**config.mk**
```make
export PLATFORM = asap7
export DESIGN_NAME = counter_readout_tx
export DESIGN_NICKNAME = d
export VERILOG_FILES = /design/src/rtl/counter_readout_pkg.sv /design/src/rtl/counter_readout_tx_timer.sv /design/src/rtl/counter_readout_tx.sv
export SDC_FILE = /design/constraint.sdc
export NUM_CORES = 1
export LEC_CHECK = 0
export BUFFER_PORTS_ARGS = -buffer_cell BUFx3_ASAP7_75t_R
export CORE_ASPECT_RATIO = 0.8
export CORE_UTILIZATION = 55
export CORNER = TC
export DETAILED_ROUTE_END_ITERATION = 10
export PLACE_DENSITY = 0.84
export SLEW_MARGIN = 20
export SYNTH_ARGS = -nofsm -noshare
export SYNTH_HDL_FRONTEND = slang
export SYNTH_SLANG_ARGS = --single-unit
```
**constraint.sdc**
```tcl
# times in ps, capacitances in fF
create_clock -name clk -period 727 [get_ports clk]
set_input_delay 72.7 -clock clk [delete_from_list [all_inputs] [get_ports clk]]
set_output_delay 72.7 -clock clk [all_outputs]
set_load 2 [all_outputs]
```
**src/rtl/counter_readout_pkg.sv**
```systemverilog
// Shared types and constants for the counter readout transmitter.
// The trailing parity slot is enabled with READOUT_PARITY_EN.
package counter_readout_pkg;

   typedef enum logic [1:0] {
      IDLE   = 2'd0,
      SHIFT  = 2'd1,
      PARITY = 2'd2,
      STOP   = 2'd3
   } state_t;

   localparam logic FRAME_N_IDLE = 1'b1;
   localparam logic SCLK_IDLE    = 1'b0;
   localparam logic SDATA_IDLE   = 1'b0;

   // Bits needed to hold the values 0..max_val.
   function automatic int cnt_bits(input int max_val);
      return (max_val < 2) ? 1 : $clog2(max_val + 1);
   endfunction

endpackage

```
**src/rtl/counter_readout_tx_timer.sv**
```systemverilog
// Bit-slot timer: div_cnt runs 0..2*DIV-1 across one bit slot; the first
// DIV counts are the sclk-low phase and the last DIV counts the high phase.
module readout_bit_timer
   import counter_readout_pkg::*;
#(
   parameter int DIV = 2
) (
   input  logic clk,
   input  logic rst,
   input  logic clr,
   input  logic en,
   output logic phase,
   output logic bit_end,
   output logic half_end
);

   localparam int DW = cnt_bits(2 * DIV - 1);
   localparam logic [DW-1:0] LAST_CNT   = DW'(2 * DIV - 1);
   localparam logic [DW-1:0] HALF_LAST  = DW'(DIV - 1);
   localparam logic [DW-1:0] HIGH_START = DW'(DIV);

   logic [DW-1:0] div_cnt;
   logic [DW-1:0] div_cnt_nxt;

   always_comb begin
      div_cnt_nxt = div_cnt;
      if (clr)
         div_cnt_nxt = '0;
      else if (en)
         div_cnt_nxt = bit_end ? '0 : div_cnt + DW'(1);
   end

   always_ff @(posedge clk) begin
      if (rst)
         div_cnt <= '0;
      else
         div_cnt <= div_cnt_nxt;
   end

   assign bit_end  = (div_cnt == LAST_CNT);
   assign half_end = (div_cnt == HALF_LAST);
   // Level for the coming cycle, so the caller can register sclk directly.
   assign phase    = (div_cnt_nxt >= HIGH_START);

endmodule

```
**src/rtl/counter_readout_tx.sv**
```systemverilog
// Serial readout transmitter: snapshots count_in on start and shifts it out
// MSB-first on frame_n/sclk/sdata. READOUT_PARITY_EN adds an even-parity bit.
module counter_readout_tx
   import counter_readout_pkg::*;
#(
   parameter int WIDTH = 8,
   parameter int DIV   = 2
) (
   input  logic             clk,
   input  logic             rst,
   input  logic [WIDTH-1:0] count_in,
   input  logic             start,
   output logic             busy,
   output logic             done,
   output logic             frame_n,
   output logic             sclk,
   output logic             sdata
);

   localparam int BW = cnt_bits(WIDTH);
   localparam logic [BW-1:0] LAST_BIT = BW'(WIDTH - 1);

`ifdef READOUT_PARITY_EN
   localparam state_t AFTER_LAST = PARITY;
`else
   localparam state_t AFTER_LAST = STOP;
`endif

   state_t           state, state_nxt;
   logic [WIDTH-1:0] shreg, shreg_nxt;
   logic [BW-1:0]    bit_cnt, bit_cnt_nxt;
   logic             tmr_clr, tmr_en;
   logic             phase, bit_end, half_end;
   logic             done_nxt, sclk_nxt, sdata_nxt;

   readout_bit_timer #(.DIV(DIV)) u_timer (
      .clk      (clk),
      .rst      (rst),
      .clr      (tmr_clr),
      .en       (tmr_en),
      .phase    (phase),
      .bit_end  (bit_end),
      .half_end (half_end)
   );

`ifdef READOUT_PARITY_EN
   // Parity is taken from the snapshot at capture time, not from shreg.
   logic par_q;
   always_ff @(posedge clk) begin
      if (rst)
         par_q <= 1'b0;
      else if (state == IDLE && start)
         par_q <= ^count_in;
   end
`endif

   always_ff @(posedge clk) begin
      if (rst)
         state <= IDLE;
      else
         state <= state_nxt;
   end

   always_comb begin
      state_nxt   = state;
      shreg_nxt   = shreg;
      bit_cnt_nxt = bit_cnt;
      tmr_clr     = 1'b0;
      tmr_en      = 1'b0;
      done_nxt    = 1'b0;
      case (state)
         IDLE: begin
            tmr_clr = 1'b1;
            if (start) begin
               state_nxt   = SHIFT;
               shreg_nxt   = count_in;
               bit_cnt_nxt = '0;
            end
         end
         SHIFT: begin
            tmr_en = 1'b1;
            if (bit_end) begin
               if (bit_cnt == LAST_BIT) begin
                  state_nxt = AFTER_LAST;
               end else begin
                  shreg_nxt   = {shreg[WIDTH-2:0], 1'b0};
                  bit_cnt_nxt = bit_cnt + BW'(1);
               end
            end
         end
`ifdef READOUT_PARITY_EN
         PARITY: begin
            tmr_en = 1'b1;
            if (bit_end)
               state_nxt = STOP;
         end
`endif
         STOP: begin
            tmr_en = 1'b1;
            if (half_end) begin
               state_nxt = IDLE;
               tmr_clr   = 1'b1;
               done_nxt  = 1'b1;
            end
         end
         default: state_nxt = IDLE;
      endcase
   end

   // Line levels are derived from the next state so every pin is a flop.
   always_comb begin
      sclk_nxt  = SCLK_IDLE;
      sdata_nxt = SDATA_IDLE;
      case (state_nxt)
         SHIFT: begin
            sclk_nxt  = phase;
            sdata_nxt = shreg_nxt[WIDTH-1];
         end
`ifdef READOUT_PARITY_EN
         PARITY: begin
            sclk_nxt  = phase;
            sdata_nxt = par_q;
         end
`endif
         default: ;
      endcase
   end

   always_ff @(posedge clk) begin
      if (rst) begin
         shreg   <= '0;
         bit_cnt <= '0;
         busy    <= 1'b0;
         done    <= 1'b0;
         frame_n <= FRAME_N_IDLE;
         sclk    <= SCLK_IDLE;
         sdata   <= SDATA_IDLE;
      end else begin
         shreg   <= shreg_nxt;
         bit_cnt <= bit_cnt_nxt;
         busy    <= (state_nxt != IDLE);
         done    <= done_nxt;
         frame_n <= (state_nxt == IDLE) ? FRAME_N_IDLE : ~FRAME_N_IDLE;
         sclk    <= sclk_nxt;
         sdata   <= sdata_nxt;
      end
   end

endmodule

```
==> results by group, run 1 <==
Outcome
  – Status: complete, no violations

Job
  – Max Cap Violations: 0

Place
  – DP Area: 16.64 um^2
  – Gp weighted congestion: 0.4937
  – HPWL after DPL: 173.4 um
  – Port bufs: 15

Yosys
  – Main synth FF type: DFFHQNx1
  – Post-synth cell types: 25
  – Top cells by area, synth: DFFHQNx1, OA211x2, AOI221x1
  – Synth cell count leaders: DFFHQNx1, INVx1, OA211x2
  – Synth Net Count: 122
  – Seq/Total Area, Yosys: 39.53%
  – YS warnings: 1
  – Biggest area consumer among synthesized cells: DFFHQNx1
  – Cells after synthesis: 111
  – Area of the mapped netlist: 14.76 um^2
  – Post-synthesis average cell area: 0.1329 um^2
  – Top cell type's share of synthesized area: 39.53%
  – #FFs+latches synth: 20
  – Most frequent cell after synthesis: DFFHQNx1
  – Post-synthesis async set-or-reset flop share: 0%

Clock tree
  – Clock Root Buffer: BUFx2
  – CTS max path bufs: 2
  – H-tree levels: 1
  – Reg clk slew, reported paths: 32 ps
  – Latest clock arrival within the worst-skew pair: 46 ps
  – Hold buffers post-CTS: 0
  – Clock buffer count from CTS: 3
  – Clock sinks: 20
  – TritonCTS clock tree: built
  – CTS-repair resized insts: 0
  – Setup repair bufs after CTS: 0

Floorplan
  – IO Pins: 16
  – Die Width: 7.790 um
  – Die Span Y: 6.632 um
  – Initial Util: 59.67%
  – Core ar.: 24.73 um^2
  – Die area: 51.66 um^2
  – Rows: 16

Worst setup path
  – Worst setup EP type: register
  – Critical Path RT: 762 ps
  – CP Data Arrival Time: 313 ps
  – Reg2Reg Launch Point: state[1]$_SDFF_PP0_
  – Crit path kind: reg2reg
  – Max FO, Critical Path: 10
  – Crit path max-delay cell type: DFFHQNx1
  – Worst setup SP type: register
  – CP max stage delay: 84 ps
  – Worst Setup SP: state[1]$_SDFF_PP0_
  – Critical-path cell list: INVx1, OR4x2, NAND2x2, OA211x2

Worst hold path
  – Hold Crit Start: count_in[0]
  – Hold Path Class: in2reg

Timing
  – Final Max Slew Viols: 0
  – Skew final: 3.539 ps
  – Setup repair after global routing missed its margin: no
  – Final clock period utilization by the worst path: 38.35%
  – Minimum clock period: 278.8 ps
  – Setup violations, final: 0
  – Rel. slew slack: 74.65%
  – Final Hold Viols: 0
  – Worst hold slack: 44.85 ps
  – Setup TNS: 0 ps
  – Fmax: 3587 MHz
  – Worst-Margin Slew: 81.12 ps

Final layout
  – Nets: 138
  – Post-route cell area: 16.85 um^2
  – Proportion of layout cells with a drive suffix above 1: 36.80%
  – Diode count: 0
  – Area delta synth->final: 14.23%
  – Post-Route Utilization: 68.16%

GRT
  – Total grt overflow: 0
  – Largest net degree at the start of global routing: 15
  – Global Route Usage Sum: 5.955%
  – Vias in the first global route: 908
  – M2 Usage GRT: 13.99%
  – Busiest metal layer after global routing: M2
  – Global-route M4 utilization: 3.205%
  – First-pass GRT wire length: 385 um
  – M3 usage: 10.14%

Detailed routing
  – Via count: 1036
  – Residual DRC: 0
  – Iteration count of the initial detailed-routing pass: 4
  – DR vias/cell: 6.599
  – DRT antenna net count: 0
  – WL final: 231 um
  – Initial drt markers: 29
  – Wire per inst: 1.471 um

Pwr
  – PD cells: 3576 mW/mm^2
  – Total power: 60.26 uW
  – P_leak: 13.75 nW
  – Peak supply drop: 1.409 mV
## cells in the final DEF (no fill, tap or decap), types with 2 or more instances in the layout
cell type,count
AND2x2,3
AND3x1,5
AND4x1,2
AO21x1,6
AOI21x1,2
AOI221x1,6
BUFx2,3
BUFx3,15
DFFHQNx1,20
INVx1,15
NAND2x1,10
NOR2x1,3
OA211x2,11
OA21x2,5
OAI22x1,2
OR2x2,4
OR3x1,3
OR4x1,3
## cell type report
type                            count  area, um^2
Fill cell                         128       7.873
Multi-Input combinational cell     71       7.844
Sequential cell                    20       5.832
Timing Repair Buffer               15       1.312
Tap cell                           32      0.9331
Inverter                           16      0.7144
Clock buffer                        3      0.2187
## where the power goes
group / total (mW) / switching (mW) / internal [mW]
logic: 0.0108 / 0.00532 / 0.00547
registers: 0.0359 / 0.00146 / 0.0344
clock network: 0.0136 / 0.00925 / 0.00432
total: 0.0603 / 0.0160 / 0.0442
## metal layers
layer / wire length (um) / up-vias
M6: 0 / 0
M1: - / 425
M7: 0 / -
M5: 9 / 0
M3: 99 / 60
M4: 22 / 12
M2: 100 / 539
## per-stage QoR
| step | instances | setup slack [ps] |
|---|---|---|
| finish | 157 | 448.2 |
| global route | 157 | 442.0 |
| CTS | 157 | 450.8 |
| detailed placement | 154 | 453.2 |
| global placement | 154 | 457.8 |
| floorplan | 111 | 475.7 |
## worst paths after layout
path | endpoint | slack, ps | cells past startpoint
setup / recovery | bit_cnt[0]$_SDFFE_PP0P_ | 448 | 4
hold / removal | shreg[0]$_SDFFE_PP0P_ | 45 | 3
setup reg to reg | bit_cnt[0]$_SDFFE_PP0P_ | 448 | 4
hold reg to reg | shreg[2]$_SDFFE_PP0P_ | 60 | 1
## critical path, delay by kind of cell, from the launching register on
family	cells	cell delay, ps
buf+inv	1	46
simple gates	2	101
flops	1	84
compound gates	1	34
## flip-flops by register name (all words and copies together) (netlist names)
signal           cells
shreg                8
bit_cnt              4
state                2
u_timer.div_cnt      2
done                 1
frame_n              1
sclk                 1
sdata                1
## logic make-up (layout without fill, tap and decap cells)
family	after synthesis	after routing	share of synthesized area (%)
buf+inv	20	34	7.312
flops	20	20	39.53
compound gates	34	34	29.84
simple gates	37	37	23.32
Note: power is estimated with default switching activity, not from simulation.
==> inputs of run 2 (changes only) <==
- ABC_AREA: not set -> 1
- clock period: 727 -> 270 ps (I/O delays scaled with it)
==> run 2 against run 1 <==
Effect of this change: worst setup slack worse by 420 ps; die area is 7.4% higher; largest cell class unchanged; via count is 1.5% lower.
==> results by group, run 2 <==
Detailed routing
  – DR vias/cell: 5.574 (-16%)
  – DRT antenna net count: 0 (unchanged)
  – Wire per inst: 1.301 um (-12%)
  – Initial drt markers: 24 (-17%)
  – Residual DRC: 0 (unchanged)
  – Iteration count of the initial detailed-routing pass: 2 (-2)
  – Via count: 1020 (-1.5%)
  – WL final: 238 um (+3.0%)

Floorplan
  – Core ar.: 27.76 um^2 (+12%)
  – Initial Util: 58.61% (-1.1 points)
  – Die Span Y: 6.865 um (+3.5%)
  – Die area: 55.48 um^2 (+7.4%)
  – Die Width: 8.081 um (+3.7%)
  – Rows: 17 (+1)
  – IO Pins: 16 (unchanged)

Final layout
  – Most common cell after layout, fill and taps aside: AOI21x1
  – FILL cells: 142 (+11%)
  – Top reg by flops: shreg
  – Post-Route Utilization: 67.75% (-0.41 points)
  – Largest regs: shreg: 8 flops, bit_cnt: 4 flops
  – Most frequent cells in the layout: AOI21x1, INVx1, DFFHQNx1, BUFx3
  – Nets: 161 (+17%)
  – Proportion of layout cells with a drive suffix above 1: 28.19% (-8.6 points)
  – Diode count: 0 (unchanged)
  – Area delta synth->final: 15.59%
  – Number of flip-flops in the largest register: 8 (unchanged)

Worst setup path
  – Worst r2r path cells: 6 (+2)
  – Reg2Reg Launch Point: state[1]$_SDFF_PP0_
  – Max FO, Critical Path: 10 (unchanged)
  – Worst setup SP type: register
  – Worst setup EP type: register
  – CP Data Arrival Time: 275 ps (-38 ps)
  – Worst R2R Setup Slack: 28 ps (-420 ps)
  – Worst r2r dst: bit_cnt[1]$_SDFFE_PP0P_
  – Critical Path RT: 303 ps (-458 ps)
  – Crit path kind: reg2reg

Pwr
  – Comb pwr share: 19.4% (+1.5 points)
  – Int Pwr: 118.1 uW (+170%)
  – Peak supply drop: 1.993 mV (+41%)
  – P_leak: 15.38 nW (+12%)
  – Net Sw Frac: 30.34% (+3.7 points)
  – Clk pwr share: 24.8% (+2.3 points)
  – PD cells: 9018 mW/mm^2 (+150%)
  – P_sw: 51.47 uW (+220%)
  – Sequential Power Share: 55.8% (-3.8 points)

Yosys
  – Post-synthesis async set-or-reset flop share: 0% (unchanged)
  – Synth Net Count: 141 (+16%)
  – YS warnings: 1 (unchanged)
  – #FFs+latches synth: 20 (unchanged)
  – Main synth FF type: DFFHQNx1
  – Area of the mapped netlist: 16.27 um^2 (+10%)
  – Cells after synthesis: 130 (+17%)
  – Top cell type's share of synthesized area: 35.84% (-3.7 points)
  – Post-synthesis average cell area: 0.1252 um^2 (-5.8%)
  – Synth cell count leaders: AOI21x1, DFFHQNx1, INVx1
  – Most frequent cell after synthesis: AOI21x1
  – Biggest area consumer among synthesized cells: DFFHQNx1
  – Seq/Total Area, Yosys: 35.84% (-3.7 points)
  – Post-synth cell types: 21 (-16%)
  – Top cells by area, synth: DFFHQNx1, AOI21x1, NAND2x1

Worst hold path
  – Hold endpoint: shreg[5]$_SDFFE_PP0P_
  – Hold path cells: 4 (+1)
  – Hold Path Class: in2reg
  – Hold Crit Start: count_in[5]

GRT
  – Vias in the first global route: 1054 (+16%)
  – Largest net degree at the start of global routing: 14 (-1)
  – Global Route Usage Sum: 6.001% (+0.046 points)
  – First-pass GRT wire length: 435 um (+13%)
  – Total grt overflow: 0 (unchanged)

Job
  – Max Cap Violations: 0 (unchanged)

Clock tree
  – H-tree levels: 1 (unchanged)
  – CTS-repair resized insts: 0 (unchanged)
  – CTS max path bufs: 2 (unchanged)
  – Clock buffer count from CTS: 3 (unchanged)
  – Clock Root Buffer: BUFx2
  – Clock sinks: 20 (unchanged)
  – Reg clk slew, reported paths: 37 ps (+6 ps)
  – Latest clock arrival within the worst-skew pair: 48 ps (+2 ps)
  – TritonCTS clock tree: built

Timing
  – Fmax: 4139 MHz (+15%)
  – Minimum clock period: 241.6 ps (-37.21 ps)
  – Setup repair after global routing missed its margin: no
  – Final Max Slew Viols: 0 (unchanged)
  – Worst-Margin Slew: 79.06 ps (-2.058 ps)
  – Rel. slew slack: 75.29% (+0.64 points)
  – Setup violations, final: 0 (unchanged)
  – Setup TNS: 0 ps (unchanged)
  – Final clock period utilization by the worst path: 89.48% (+51 points)
  – Skew final: 4.213 ps (+0.6736 ps)
  – Final Hold Viols: 0 (unchanged)

Place
  – HPWL after DPL: 195.7 um (+13%)
  – Gp weighted congestion: 0.4907 (-0.61%)
  – Port bufs: 15 (unchanged)

Outcome
  – Status: complete, no violations
## run 2: changes by cell type in the layout (fill, tap and decap cells not counted), moves of 4 or more
cell      previous run  this run
OR2x2                4         0
NAND2x1             10        16
OAI21x1              1         7
AO21x1               6         2
AND3x1               5         0
AOI221x1             6         0
AOI21x1              2        21
INVx1               15        20
NOR2x1               3        16
OA211x2             11         0
## run 2: cell type report
cell class | instances | area, um^2 | area share, %
Clock buffer | 3 | 0.2187 | 1.163
Inverter | 22 | 1.035 | 5.504
Sequential cell | 20 | 5.832 | 31.01
Multi-Input combinational cell | 84 | 9.025 | 47.98
Timing Repair Buffer | 19 | 1.633 | 8.682
Clock inverter | 1 | 0.07290 | 0.3876
Tap cell | 34 | 0.9914 | 5.271
## run 2: how the worst max path moves through the flow
stage                                  from                       to  slack [ps]
global route            state[1]$_SDFF_PP0_  bit_cnt[1]$_SDFFE_PP0P_          16
CTS                     state[1]$_SDFF_PP0_  bit_cnt[1]$_SDFFE_PP0P_          29
global placement        state[0]$_SDFF_PP0_         sdata$_SDFF_PP0_          35
finish                  state[1]$_SDFF_PP0_  bit_cnt[1]$_SDFFE_PP0P_          28
floorplan           bit_cnt[0]$_SDFFE_PP0P_    shreg[1]$_SDFFE_PP0P_          37
detailed placement      state[1]$_SDFF_PP0_  bit_cnt[0]$_SDFFE_PP0P_          33
## run 2: per-stage QoR
stage               cells  worst slack (ps)  hold slack (ps)  power, mW  cell area, um^2
floorplan             130             37.04            37.12     0.1242            16.27
global placement      177             34.90            53.86     0.1306            18.37
detailed placement    177             33.13            54.16     0.1311            18.37
CTS                   182             28.85           0.2906     0.1700            18.74
finish                183             28.39            9.501     0.1696            18.81
global route          183             15.54            7.296     0.1745            18.81
## run 2: metal layers
layer	track usage [%]	routed length, um	vias to the layer above
M1	-	-	445
M2	13.43	96	515
M3	11.25	111	49
M4	3.008	22	11
M5	1.707	8	0
M6	0	0	0
M7	0	0	-
## run 2: worst max-delay path, cell delays in order, from the launching register on
cell and delay [ps]:
DFFHQNx1 89, INVx2 17, NOR2x1 27, NAND3x2 23
NAND2x2 37, NAND2x1 18, AOI21x1 14
## run 2: power groups by stage
| stage | Clock (mW) | Combinational (mW) | Sequential, mW |
|---|---|---|---|
| after floorplan | 0 | 0.0260 | 0.0983 |
| after global placement | 0 | 0.0322 | 0.0985 |
| after CTS | 0.0425 | 0.0329 | 0.0946 |
| after detailed placement | 0 | 0.0326 | 0.0985 |
| after global routing | 0.0451 | 0.0346 | 0.0948 |
| final | 0.0421 | 0.0330 | 0.0946 |
## run 2: repair_timing
| action | in CTS | in global routing |
|---|---|---|
| setup buffers | 0 | 0 |
| hold buffers | 1 | 1 |
| hold endpoints to repair | 1 | 1 |
## run 2: logic make-up after synthesis
group,after synthesis,share of synthesized area [%]
and+or+nand+nor,47,29.48
buffers and inverters,26,8.692
DFF,20,35.84
AOI/OAI and AO/OA,37,25.99
==> inputs of run 3 (changes only) <==
- REMOVE_ABC_BUFFERS: not set -> 1
==> run 3 against run 2 <==
Effect of this change: maximum frequency shrank 4.8%; die area is the same; cell area increased by 0.39%; non-clock buffer count rose by 1; utilization increased by 0.26 points; critical path type unchanged; largest power group unchanged; via count grew 5.6%.
==> results by group, run 3 (synthesized netlist as in run 2, its figures left out) <==
Outcome
  – Status: complete, no violations

Worst setup path
  – CP max stage delay: 89 ps (about the same)
  – Worst r2r path cells: 7 (+1)
  – Crit. path cell count: 7 (+1)
  – Worst path buffer plus inverter count: 2 (+1)
  – Largest delay share family, worst path: simple AND/OR/NAND/NOR gates
  – Max FO, Critical Path: 10 (unchanged)
  – Worst setup EP type: register
  – Worst setup SP type: register
  – Crit path max-delay cell type: DFFHQNx1
  – Crit path kind: reg2reg
  – Worst Setup SP: state[1]$_SDFF_PP0_
  – CP Data Arrival Time: 295 ps (+20 ps)
  – Critical Path RT: 311 ps (+8 ps)
  – Reg2Reg Launch Point: state[1]$_SDFF_PP0_
  – Critical-path cell list: INVx2, NOR2x1, NAND3x2, NAND2x2, NAND2x1, AOI21x1, BUFx2

Clock tree
  – Setup repair bufs after CTS: 0 (unchanged)
  – Clock Root Buffer: BUFx2
  – Clock buffer count from CTS: 3 (unchanged)
  – Hold buffers post-CTS: 3 (+2)
  – TritonCTS clock tree: built
  – Reg clk slew, reported paths: 37 ps (about the same)
  – CTS max path bufs: 2 (unchanged)
  – Latest clock arrival within the worst-skew pair: 48 ps (about the same)
  – Clock sinks: 20 (unchanged)
  – H-tree levels: 1 (unchanged)
  – CTS-repair resized insts: 0 (unchanged)

Pwr
  – P_leak: 15.49 nW (+0.70%)
  – PD cells: 8978 mW/mm^2 (-0.45%)
  – Peak supply drop: 2.436 mV (+22%)
  – Int Pwr: 118.3 uW (+0.15%)
  – Sequential Power Share: 55.8% (about the same)
  – Net Sw Frac: 30.19% (-0.15 points)
  – Comb pwr share: 19.6% (+0.2 points)
  – P_sw: 51.18 uW (-0.55%)
  – Clk pwr share: 24.6% (-0.2 points)

GRT
  – Largest net degree at the start of global routing: 14 (unchanged)
  – First-pass GRT wire length: 414 um (-4.8%)
  – Vias in the first global route: 1028 (-2.5%)
  – Global Route Usage Sum: 5.727% (-0.27 points)
  – Total grt overflow: 0 (unchanged)

Timing
  – Fmax: 3942 MHz (-4.8%)
  – Minimum clock period: 253.7 ps (+12.07 ps)
  – Setup violations, final: 0 (unchanged)
  – Setup repair after global routing missed its margin: no
  – Final clock period utilization by the worst path: 93.95% (+4.5 points)
  – Worst-Margin Slew: 79.02 ps (-0.04022 ps)
  – Final Max Slew Viols: 0 (unchanged)
  – Skew final: 4.516 ps (+0.3027 ps)
  – Final Hold Viols: 0 (unchanged)
  – Rel. slew slack: 75.31% (about the same)
  – Setup TNS: 0 ps (unchanged)
  – Worst hold slack: 9.890 ps (+0.3895 ps)

Detailed routing
  – DRT antenna net count: 0 (unchanged)
  – Iteration count of the initial detailed-routing pass: 2 (unchanged)
  – Wire per inst: 1.277 um (-1.8%)
  – Via count: 1077 (+5.6%)
  – Residual DRC: 0 (unchanged)
  – Initial drt markers: 12 (-50%)
  – WL final: 235 um (-1.3%)
  – DR vias/cell: 5.853 (+5.0%)

Final layout
  – Proportion of layout cells with a drive suffix above 1: 28.67% (+0.48 points)
  – Nets: 162 (+0.62%)
  – Top reg by flops: shreg
  – FF/Latch Area: 5.832 um^2 (unchanged)
  – FILL cells: 146 (+2.8%)
  – Number of flip-flops in the largest register: 8 (unchanged)
  – Area delta synth->final: 16.04%
  – Multi-input gate area: 9.025 um^2 (unchanged)
  – Most common cell after layout, fill and taps aside: AOI21x1
  – Post-route cell area: 18.88 um^2 (+0.39%)
  – Diode count: 0 (unchanged)
  – Most frequent cells in the layout: AOI21x1, INVx1, DFFHQNx1, BUFx3
  – Largest regs: shreg: 8 flops, bit_cnt: 4 flops

Place
  – Port bufs: 15 (unchanged)
  – HPWL after DPL: 196.4 um (+0.36%)
  – Gp weighted congestion: 0.4882 (-0.51%)
  – DP Area: 18.37 um^2 (unchanged)

Floorplan
  – IO Pins: 16 (unchanged)
  – Rows: 17 (unchanged)
  – Initial Util: 58.61% (unchanged)
  – Die Span Y: 6.865 um (unchanged)
  – Die Width: 8.081 um (unchanged)
  – Core ar.: 27.76 um^2 (unchanged)
  – Die area: 55.48 um^2 (unchanged)

Worst hold path
  – Hold path cells: 4 (unchanged)
  – Hold Path Class: in2reg
  – Hold Crit Start: count_in[1]

Job
  – Max Cap Violations: 0 (unchanged)
[run 3: changes by cell type in the layout (fill, tap and decap cells not counted)]
| cell | change |
|---|---|
| BUFx2 | +1 |
[run 3: worst min-delay path: cells and delay by family]
family                 cells  cell delay (ps)
buffers and inverters      1               13
AOI/OAI and AO/OA          2               18
and+or+nand+nor            1               19
[run 3: path summary, 6_finish.rpt]
| check | to | slack [ps] |
|---|---|---|
| worst max-delay path | shreg[0]$_SDFFE_PP0P_ | 16 |
| worst min-delay path | shreg[1]$_SDFFE_PP0P_ | 10 |
| worst max register to register | shreg[0]$_SDFFE_PP0P_ | 16 |
| worst min register to register | bit_cnt[3]$_SDFFE_PP0P_ | 62 |
[run 3: per-stage QoR]
stage	util [%]	worst slack, ps	instances	power [mW]
after CTS	68.01	16.30	184	0.1704
after detailed placement	66.18	30.95	177	0.1311
after global placement	66.18	35.51	177	0.1305
after global routing	68.01	8.242	184	0.1740
final	68.01	16.32	184	0.1695
after floorplan	-	37.76	126	0.1221
[run 3: per-layer routing]
layer | vias up | global-route usage [%] | wire length, um
M2 | 571 | 12.62 | 96
M3 | 46 | 11.14 | 111
M6 | 0 | 0 | 0
M1 | 447 | - | -
M7 | - | 0 | 0
M4 | 13 | 1.908 | 19
M5 | 0 | 2.327 | 7
[run 3: power groups by stage]
stage | registers, mW | clock network (mW) | logic, mW
after global routing | 0.0948 | 0.0444 | 0.0348
after CTS | 0.0946 | 0.0424 | 0.0334
after detailed placement | 0.0985 | 0 | 0.0326
after global placement | 0.0984 | 0 | 0.0321
final | 0.0946 | 0.0418 | 0.0332
after floorplan | 0.0983 | 0 | 0.0239
[run 3: area by class of cell]
| cell class | count | area share, % |
|---|---|---|
| Clock buffer | 3 | 1.158 |
| Clock inverter | 1 | 0.3861 |
| Inverter | 22 | 5.483 |
| Multi-Input combinational cell | 84 | 47.80 |
| Sequential cell | 20 | 30.89 |
| Tap cell | 34 | 5.251 |
| Timing Repair Buffer | 20 | 9.035 |
